### config.mk
export PLATFORM = asap7
export DESIGN_NAME = mem_port_arbiter_flat
export DESIGN_NICKNAME = d
export VERILOG_FILES = /design/src/rtl/mem_port_arbiter_if.sv /design/src/rtl/mem_port_arbiter.sv /design/src/flat_wrapper.sv
export SDC_FILE = /design/constraint.sdc
export NUM_CORES = 1
export LEC_CHECK = 0
export BUFFER_PORTS_ARGS = -buffer_cell BUFx4_ASAP7_75t_R
export CORE_MARGIN = 2
export CORE_UTILIZATION = 48
export CORNER = BC
export DETAILED_ROUTE_END_ITERATION = 12
export GPL_ROUTABILITY_DRIVEN = 0
export PLACE_DENSITY = 0.77
export SYNTH_ARGS = -nofsm -noshare
export SYNTH_HDL_FRONTEND = slang
export SYNTH_SLANG_ARGS = --single-unit
### constraint.sdc
# times in ps, capacitances in fF
create_clock -name clk -period 330 [get_ports clk]
set_clock_uncertainty 20 [all_clocks]
set_input_delay 49.5 -clock clk [delete_from_list [all_inputs] [get_ports clk]]
set_output_delay 49.5 -clock clk [all_outputs]
set_load 1 [all_outputs]
### src/rtl/mem_port_arbiter_if.sv
// Bundle of requester, memory and status signals shared by the memory-port arbiter.
// The arbiter connects through the slave modport; the requester/memory side uses master.
interface mem_port_arbiter_if #(
    parameter int AW = 8,
    parameter int DW = 16
);
    logic          f_req;
    logic [AW-1:0] f_addr;
    logic          f_ack;
    logic [DW-1:0] f_rdata;

    logic          c_req;
    logic [1:0]    c_rw;
    logic [AW-1:0] c_addr;
    logic [DW-1:0] c_wdata;
    logic          c_ack;
    logic [DW-1:0] c_rdata;

    logic [AW-1:0] m_addr;
    logic [DW-1:0] m_wdata;
    logic [1:0]    m_rw;
    logic [DW-1:0] m_rdata;
    logic          m_ack_read;
    logic          m_ack_write;

    logic [1:0]    grant;
    logic          err;
    logic          busy;

    modport slave (
        input  f_req, f_addr, c_req, c_rw, c_addr, c_wdata,
        input  m_rdata, m_ack_read, m_ack_write,
        output f_ack, f_rdata, c_ack, c_rdata,
        output m_addr, m_wdata, m_rw, grant, err, busy
    );

    modport master (
        output f_req, f_addr, c_req, c_rw, c_addr, c_wdata,
        output m_rdata, m_ack_read, m_ack_write,
        input  f_ack, f_rdata, c_ack, c_rdata,
        input  m_addr, m_wdata, m_rw, grant, err, busy
    );
endinterface

### src/rtl/mem_port_arbiter.sv
// Round-robin arbiter sharing one memory port between instruction fetch and the cache.
// Requesters use four-phase req/ack; the memory side uses dual-rail read_Nwrite with
// return-to-null between transfers. All asynchronous handshake inputs are synchronized.
module mem_port_arbiter #(
    parameter int AW          = 8,
    parameter int DW          = 16,
    parameter int SYNC_STAGES = 2
) (
    input logic               clk,
    input logic               rst_n,
    mem_port_arbiter_if.slave bus
);

    localparam int NS = (SYNC_STAGES < 2) ? 2 : SYNC_STAGES;

    localparam logic [1:0] RW_NULL  = 2'b00;
    localparam logic [1:0] RW_READ  = 2'b10;
    localparam logic [1:0] RW_WRITE = 2'b01;
    localparam logic [1:0] RW_ILL   = 2'b11;

    typedef enum logic [1:0] {
        IDLE,
        ISSUE,
        RELEASE
    } state_t;

    // Synchronizer chain: bit 0 f_req, 1 c_req, 2 m_ack_read, 3 m_ack_write
    logic [3:0] sync_q [NS];
    logic [3:0] sync_d [NS];

    logic f_req_s;
    logic c_req_s;
    logic ack_r_s;
    logic ack_w_s;

    state_t        state_q,      state_d;
    logic          last_cache_q, last_cache_d;
    logic [1:0]    grant_q,      grant_d;
    logic [1:0]    m_rw_q,       m_rw_d;
    logic [AW-1:0] m_addr_q,     m_addr_d;
    logic [DW-1:0] m_wdata_q,    m_wdata_d;
    logic          f_ack_q,      f_ack_d;
    logic          c_ack_q,      c_ack_d;
    logic [DW-1:0] f_rdata_q,    f_rdata_d;
    logic [DW-1:0] c_rdata_q,    c_rdata_d;
    logic          err_q,        err_d;

    logic c_legal;
    logic c_elig;
    logic pick_cache;
    logic exp_ack;
    logic grantee_req;

    assign f_req_s = sync_q[NS-1][0];
    assign c_req_s = sync_q[NS-1][1];
    assign ack_r_s = sync_q[NS-1][2];
    assign ack_w_s = sync_q[NS-1][3];

    assign c_legal     = (bus.c_rw == RW_READ) || (bus.c_rw == RW_WRITE);
    assign c_elig      = c_req_s && c_legal;
    assign pick_cache  = c_elig && (!f_req_s || !last_cache_q);
    assign exp_ack     = (m_rw_q == RW_READ) ? ack_r_s : ack_w_s;
    assign grantee_req = grant_q[0] ? f_req_s : c_req_s;

    // Shift raw handshake inputs one stage per clock toward the synchronized output
    always_comb begin
        sync_d[0] = {bus.m_ack_write, bus.m_ack_read, bus.c_req, bus.f_req};
        for (int i = 1; i < NS; i++) begin
            sync_d[i] = sync_q[i-1];
        end
    end

    // Synchronizer flops, cleared by reset so stale handshakes are forgotten
    always_ff @(posedge clk or negedge rst_n) begin
        if (!rst_n) begin
            for (int i = 0; i < NS; i++) begin
                sync_q[i] <= '0;
            end
        end else begin
            for (int i = 0; i < NS; i++) begin
                sync_q[i] <= sync_d[i];
            end
        end
    end

    // Next-state logic: grant in IDLE, wait for the matching memory ack in ISSUE,
    // wait for the full return-to-null of both sides in RELEASE
    always_comb begin
        state_d      = state_q;
        last_cache_d = last_cache_q;
        grant_d      = grant_q;
        m_rw_d       = m_rw_q;
        m_addr_d     = m_addr_q;
        m_wdata_d    = m_wdata_q;
        f_ack_d      = f_ack_q;
        c_ack_d      = c_ack_q;
        f_rdata_d    = f_rdata_q;
        c_rdata_d    = c_rdata_q;
        err_d        = err_q;

        case (state_q)
            IDLE: begin
                if (c_req_s && (bus.c_rw == RW_ILL)) begin
                    err_d = 1'b1;
                end
                if (f_req_s || c_elig) begin
                    state_d = ISSUE;
                    if (pick_cache) begin
                        grant_d   = 2'b10;
                        m_rw_d    = bus.c_rw;
                        m_addr_d  = bus.c_addr;
                        m_wdata_d = bus.c_wdata;
                    end else begin
                        grant_d  = 2'b01;
                        m_rw_d   = RW_READ;
                        m_addr_d = bus.f_addr;
                    end
                end
            end
            ISSUE: begin
                if (exp_ack) begin
                    if (m_rw_q == RW_READ) begin
                        if (grant_q[0]) begin
                            f_rdata_d = bus.m_rdata;
                        end else begin
                            c_rdata_d = bus.m_rdata;
                        end
                    end
                    if (grant_q[0]) begin
                        f_ack_d = 1'b1;
                    end else begin
                        c_ack_d = 1'b1;
                    end
                    m_rw_d  = RW_NULL;
                    state_d = RELEASE;
                end
            end
            RELEASE: begin
                if (!ack_r_s && !ack_w_s && !grantee_req) begin
                    f_ack_d      = 1'b0;
                    c_ack_d      = 1'b0;
                    grant_d      = 2'b00;
                    last_cache_d = grant_q[1];
                    state_d      = IDLE;
                end
            end
            default: begin
                state_d = IDLE;
            end
        endcase
    end

    // Arbiter state and registered outputs; reset aborts any transfer in flight
    always_ff @(posedge clk or negedge rst_n) begin
        if (!rst_n) begin
            state_q      <= IDLE;
            last_cache_q <= 1'b1;
            grant_q      <= 2'b00;
            m_rw_q       <= RW_NULL;
            m_addr_q     <= '0;
            m_wdata_q    <= '0;
            f_ack_q      <= 1'b0;
            c_ack_q      <= 1'b0;
            f_rdata_q    <= '0;
            c_rdata_q    <= '0;
            err_q        <= 1'b0;
        end else begin
            state_q      <= state_d;
            last_cache_q <= last_cache_d;
            grant_q      <= grant_d;
            m_rw_q       <= m_rw_d;
            m_addr_q     <= m_addr_d;
            m_wdata_q    <= m_wdata_d;
            f_ack_q      <= f_ack_d;
            c_ack_q      <= c_ack_d;
            f_rdata_q    <= f_rdata_d;
            c_rdata_q    <= c_rdata_d;
            err_q        <= err_d;
        end
    end

    assign bus.f_ack   = f_ack_q;
    assign bus.c_ack   = c_ack_q;
    assign bus.f_rdata = f_rdata_q;
    assign bus.c_rdata = c_rdata_q;
    assign bus.m_rw    = m_rw_q;
    assign bus.m_addr  = m_addr_q;
    assign bus.m_wdata = m_wdata_q;
    assign bus.grant   = grant_q;
    assign bus.err     = err_q;
    assign bus.busy    = (state_q != IDLE);

endmodule
### src/flat_wrapper.sv
// flat-port wrapper written by rule: the top's interface ports become plain ports
module mem_port_arbiter_flat 
#(
    parameter int AW          = 8,
    parameter int DW          = 16,
    parameter int SYNC_STAGES = 2
)
  (clk, rst_n, bus_f_req, bus_f_addr, bus_c_req, bus_c_rw, bus_c_addr, bus_c_wdata, bus_m_rdata, bus_m_ack_read, bus_m_ack_write, bus_f_ack, bus_f_rdata, bus_c_ack, bus_c_rdata, bus_m_addr, bus_m_wdata, bus_m_rw, bus_grant, bus_err, bus_busy);
  mem_port_arbiter_if #(.AW(AW), .DW(DW)) bus_i ();
  input logic clk;
  input logic rst_n;
  input wire logic [$bits(bus_i.f_req)-1:0] bus_f_req;
  input wire logic [$bits(bus_i.f_addr)-1:0] bus_f_addr;
  input wire logic [$bits(bus_i.c_req)-1:0] bus_c_req;
  input wire logic [$bits(bus_i.c_rw)-1:0] bus_c_rw;
  input wire logic [$bits(bus_i.c_addr)-1:0] bus_c_addr;
  input wire logic [$bits(bus_i.c_wdata)-1:0] bus_c_wdata;
  input wire logic [$bits(bus_i.m_rdata)-1:0] bus_m_rdata;
  input wire logic [$bits(bus_i.m_ack_read)-1:0] bus_m_ack_read;
  input wire logic [$bits(bus_i.m_ack_write)-1:0] bus_m_ack_write;
  output wire logic [$bits(bus_i.f_ack)-1:0] bus_f_ack;
  output wire logic [$bits(bus_i.f_rdata)-1:0] bus_f_rdata;
  output wire logic [$bits(bus_i.c_ack)-1:0] bus_c_ack;
  output wire logic [$bits(bus_i.c_rdata)-1:0] bus_c_rdata;
  output wire logic [$bits(bus_i.m_addr)-1:0] bus_m_addr;
  output wire logic [$bits(bus_i.m_wdata)-1:0] bus_m_wdata;
  output wire logic [$bits(bus_i.m_rw)-1:0] bus_m_rw;
  output wire logic [$bits(bus_i.grant)-1:0] bus_grant;
  output wire logic [$bits(bus_i.err)-1:0] bus_err;
  output wire logic [$bits(bus_i.busy)-1:0] bus_busy;
  assign bus_i.f_req = bus_f_req;
  assign bus_i.f_addr = bus_f_addr;
  assign bus_i.c_req = bus_c_req;
  assign bus_i.c_rw = bus_c_rw;
  assign bus_i.c_addr = bus_c_addr;
  assign bus_i.c_wdata = bus_c_wdata;
  assign bus_i.m_rdata = bus_m_rdata;
  assign bus_i.m_ack_read = bus_m_ack_read;
  assign bus_i.m_ack_write = bus_m_ack_write;
  assign bus_f_ack = bus_i.f_ack;
  assign bus_f_rdata = bus_i.f_rdata;
  assign bus_c_ack = bus_i.c_ack;
  assign bus_c_rdata = bus_i.c_rdata;
  assign bus_m_addr = bus_i.m_addr;
  assign bus_m_wdata = bus_i.m_wdata;
  assign bus_m_rw = bus_i.m_rw;
  assign bus_grant = bus_i.grant;
  assign bus_err = bus_i.err;
  assign bus_busy = bus_i.busy;
  mem_port_arbiter #(.AW(AW), .DW(DW), .SYNC_STAGES(SYNC_STAGES)) u_core (.clk(clk), .rst_n(rst_n), .bus(bus_i));
endmodule
Word level (Yosys, flattened, before mapping)
Index checks and enable logic that the tools add are counted.
- bits of input ports: 56
- output and inout bits: 64
- bits in registers: 74
- word-level logic and storage cells: 75
- mux-type cells: 21
- bitwise logic cells: 1
- reductions and logical operators: 29
- equal/unequal tests: 11
- operators by type and width (operator ; number):
    $mux 2 ; 8
    $reduce_and 4->1 ; 4
    $reduce_and 3->1 ; 4
    $eq 2x2->1 const B ; 4
    $mux 8 ; 1
    $ne 2x1->1 const B ; 4
    $pmux 2 s2 ; 2
    $reduce_bool 2->1 ; 4
    $mux 1 ; 7
    $pmux 2 s3 ; 1
    $reduce_and 2->1 ; 3
    $logic_and 1x1->1 ; 5
    $logic_not 1->1 ; 5
    $eq 2x1->1 const B ; 2
    $pmux 1 s2 ; 2
    $logic_or 1x1->1 ; 3
    $logic_not 2->1 ; 1
    $ne 2x2->1 const B ; 1
    $not 1->1 ; 1

Logic depth before layout (Yosys ltp)
- depth after elaboration: 7
- mapped depth: 6
- mapped depth without buffers: 4

Least setup slack after synthesis
Ideal clock, no wire load.
- path kind: input to register
- start: in bus_c_rw[1]
- end: reg u_core.m_wdata_q[0] (netlist: u_core.bus.m_wdata[0])
- stages: 5
- arrival time: 161.7 ps
- slack: 133.7 ps
- setup time: 14.6 ps
- required time: 295.4 ps
- path buffers: 1
- cell sequence: XNOR2x1 OR4x2 BUFx6f NAND2x1 OA21x2
- cells in the longest elaborated chain, start to end: 5
- elaborated cells between the ends (all ways): 7
- classes of those cells: 2 x eq/ne; 5 x reduce/logical
- RTL lines (item ; line ; text):
    from (decl) ; flat_wrapper.sv:15 ; input wire logic [$bits(bus_i.c_rw)-1:0] bus_c_rw;
    $eq 2x2->1 or $eq 2x1->1 (tied branches) ; mem_port_arbiter.sv:59 ; assign c_legal = (bus.c_rw == RW_READ) || (bus.c_rw == RW_WRITE);
    $logic_or 1x1->1 (*) ; mem_port_arbiter.sv:59 ;
    $logic_and 1x1->1 (*) ; mem_port_arbiter.sv:60 ; assign c_elig = c_req_s && c_legal;
    $logic_or 1x1->1 or $logic_and 1x1->1 (tied branches) ; mem_port_arbiter.sv:106, mem_port_arbiter.sv:61 ;
    $reduce_and 3->1 (no line) (*) ; - ;
    to (signal assigned) ; mem_port_arbiter.sv:173 ; m_wdata_q <= m_wdata_d;
    to (decl) ; mem_port_arbiter.sv:41 ; logic [DW-1:0] m_wdata_q, m_wdata_d;
Mark *: on every way between the ends. The rest lies on a longest branch, timed or not.
A chain may end at the register's enable or synchronous reset.

Final worst setup path
- start: reg u_core.state_q[1]
- end: out bus_busy
- cells in the longest elaborated chain, start to end: 1
- RTL lines (item ; line ; text):
    from (decl) ; mem_port_arbiter.sv:36 ; state_t state_q, state_d;
    from (signal assigned) ; mem_port_arbiter.sv:168 ; state_q <= state_d;
    $reduce_bool 2->1 ; mem_port_arbiter.sv:191 ; assign bus.busy = (state_q != IDLE);
    to (decl) ; flat_wrapper.sv:30 ; output wire logic [$bits(bus_i.busy)-1:0] bus_busy;
Every way passes these cells.

==> impl_metrics.toml <==
[floorplan]
floorplan.die.width_um = 14.4
design.die.area_um2 = 207
floorplan.core_area_um2 = 103
effective_utilization_at_floorplan_pct = 50.3
die-height_um = 14.4
num_io_pins = 120
std_cell_rows = 37

[detailed_routing]
dr.pass1.iters = 3
finalWirelength_um = 1220
drcViolationCount = 0
route.detailed.vias_per_inst = 6.16
routed_wire_length_per_instance_um = 1.90
drtIter0Drc = 65
dr_total_vias = 3956
post_detailed_route_count_of_antenna_violating_nets = 0

[global_routing]
grt_remaining_overflow = 0
number_of_global_route_vias_before_repair = 3640
grt_pass1_wl_um = 1900
globalRouteTotalUtil_pct = 7.05
grt_start_max_net_pins = 75

[finish]
share_of_layout_cells_above_drive_strength_1_pct = 42.3
syn_to_final_growth_pct = 38.8
insertedDiodeCount = 0
finalCoreUtilization_pct = 69.8
nNetsFinal = 619

[setup_path]
path_max_fanout = 12
r2r_start = "u_core.last_cache_q$_DFFE_PN1P_"
reg2reg_to = "u_core.bus.m_wdata[14]$_DFFE_PN0P_"
highest_cell_delay_on_the_worst_timing_path_ps = 73
critPathArrivalTime_ps = 196
crit_family = "flip-flops"
critical_path.cell_chain = "NAND2x1, BUFx3, BUFx4"
cp_launch_type = "register"
worst-path-stages = 3
cp_num_buf_inv = 2
kind_of_end_point_of_the_critical_path = "output port"
critical_path_class = "reg2out"
worst-endpoint-required_ps = 261
regToRegSetupSlack_ps = 89
crit_slowest_cell = "DFFASRHQNx1_ASAP7_75t_R"
path_depth_of_the_worst_reg2reg_path = 4

[synth]
synthDominantAreaCellType = "DFFASRHQNx1_ASAP7_75t_R"
synthArstFlopShare_pct = 100
mappedNetlistArea_um2 = 51.8
syn-mean-instance-area_um2 = 0.152
ys_seq_elements = 74
synth.yosys.warnings = 1
synth-main-ff-cell = "DFFASRHQNx1_ASAP7_75t_R"
syn-instance-count = 342
synth.yosys.seq_area_share_pct = 54.1
ys_top_cells_by_area = "DFFASRHQNx1_ASAP7_75t_R (54%), OA21x2_ASAP7_75t_R (8.5%), INVx1_ASAP7_75t_R (5.8%)"
number_of_unique_standard_cell_types_used_by_synthesis = 36
yosys.cell_count.top_type = "DFFASRHQNx1_ASAP7_75t_R"
netlist_top_cells_count = "DFFASRHQNx1_ASAP7_75t_R (74), INVx1_ASAP7_75t_R (69), OA21x2_ASAP7_75t_R (43)"
post_synth_top_area_share_pct = 54.1

[hold_path]
min_path_type = "in2reg"
min_to = "u_core.bus.c_rdata[6]$_DFFE_PN0P_"
timing.hold.worst_path_depth = 3
hold_start = "bus_m_rdata[6]"

[power_and_ir_drop]
max-vdd-ir-drop_mv = 7.88
p_leak_uw = 0.0362
power-per-cell-area_nw_per_um2 = 23600

[timing]
max_slew_margin_pct = 56.6
fin_tns_setup_ps = 0
slew_at_the_pin_with_the_worst_max_slew_slack_ps = 139
hold_viol_final = 0
max_freq_mhz = 3770
crit_path_time_final_ps = 265
layout_setup_ws_ps = 64.8
timing.final.setup_violations = 0
slew_viol_final = 0
setup_repair_after_global_routing_missed_its_margin = "false"
hold-worst-slack_ps = 7.06
final_period_utilization_pct = 80.4

[clocking]
cts.root.buffer_cell = "BUFx2_ASAP7_75t_R"
tritoncts = "done"
cts_buffer_depth = 2
clock_transition_at_the_registers_of_the_reported_paths_ps = 28
cts.repair_timing.setup_buffer_count = 0
tritoncts_num_sinks = 74
cts_buffers = 9
htreeDepth = 3
clk-insertion-delay-late_ps = 46

[placement]
buffer_ports.inserted = 119
dp_slack_ps = 79.4
place_hpwl_um = 919

[run_status]
result_of_the_run = "finished, final reports clean"

[run]
max-cap-violations = 0
-- worst max-delay path by stage --
stage,start,end
2_1_floorplan,bus_c_rw[1],u_core.bus.m_wdata[0]$_DFFE_PN0P_
3_3_place_gp,bus_c_rw[1],u_core.bus.m_wdata[5]$_DFFE_PN0P_
3_5_place_dp,bus_c_rw[1],u_core.bus.m_wdata[13]$_DFFE_PN0P_
4_1_cts,u_core.state_q[1]$_DFFE_PN0P_,bus_busy
5_1_grt,u_core.state_q[1]$_DFFE_PN0P_,bus_busy
6_report,u_core.state_q[1]$_DFFE_PN0P_,bus_busy
-- power by group --
group	switching [uW]	leakage (uW)	internal (uW)	total, uW
Sequential	89.7	0.00880	539	628
Clock	117	0.00146	125	243
Combinational	354	0.0259	470	825
-- routing by layer --
metal | vias up | global-route usage, % | share of wire [%] | wire, um
M7 | - | 0 | 0 | 0
M6 | 0 | 0 | 0 | 0
M5 | 0 | 2.61 | 4.3 | 53
M4 | 63 | 3.70 | 13 | 161
M3 | 309 | 13.1 | 46 | 564
M2 | 2106 | 15.4 | 36 | 439
M1 | 1478 | - | - | -
-- registers in the layout, indices dropped and copies added, names as in the netlist --
register,count
u_core.c_req_s,1
u_core.f_req_s,1
u_core.bus.m_rw,2
u_core.sync_d,4
u_core.bus.err,1
u_core.ack_w_s,1
u_core.bus.f_rdata,16
u_core.ack_r_s,1
u_core.bus.c_ack,1
u_core.bus.f_ack,1
u_core.state_q,2
u_core.bus.m_wdata,16
u_core.bus.grant,2
u_core.last_cache_q,1
u_core.bus.m_addr,8
u_core.bus.c_rdata,16
-- final cells by class --
cell class              instances  area [um2]
well taps                      74        2.16
fillers                       570        31.1
clock buffers                  14        1.66
tie cells                      74        3.24
clock inverters                 2       0.160
inverters                      71        3.19
flip-flops and latches         74        28.1
repair buffers                155        14.8
multi-input cells             178        18.7
-- placed cells by master, fill, tap and decap left out, drive strengths merged --
cell type and instances:
AND2 5, AO32 1, OR2 3, AND5 1
AOI22 4, AO21 19, AND4 2, NAND3 1
AOI21 9, OA211 1, NAND2 23, AO31 4
OAI21 9, OR4 11, AND3 19, BUF 169
INV 73, DFFASRHQN 74, OR3 17, NOR2 2
XOR2 1, TIEHI 74, OA21 43, OR5 1
OA31 1, XNOR2 1
-- worst register-to-register path, delay by kind of cell, from the launching register on --
family           cells  stage delay [ps]
flip-flops           1               55
AND/OR/NAND/NOR      3              135
AO/OA/AOI/OAI        1               18
-- cells by family after synthesis --
| logic type | Yosys count | share of synthesized area [%] |
|---|---|---|
| XOR/XNOR | 2 | 0.647 |
| AO/OA/AOI/OAI | 91 | 19.5 |
| other | 1 | 0.0844 |
| buffers and inverters | 89 | 9.79 |
| flip-flops | 74 | 54.1 |
| AND/OR/NAND/NOR | 85 | 15.8 |
-- metrics by stage --
stage / area, um2 / power [uW] / cells
3_3_place_gp: 67.7 / 1450 / 593
4_1_cts: 71.9 / 1710 / 641
3_5_place_dp: 67.7 / 1460 / 593
5_1_grt: 71.9 / 1760 / 642
2_1_floorplan: 55.0 / 1150 / 415
6_report: 71.9 / 1700 / 642
-- timing repair --
item                                   4_1_cts  5_1_grt
gates resized for setup                      0        0
endpoints found under the hold margin       28        1
hold buffers                                32        1
(Power assumes the default switching activity.)
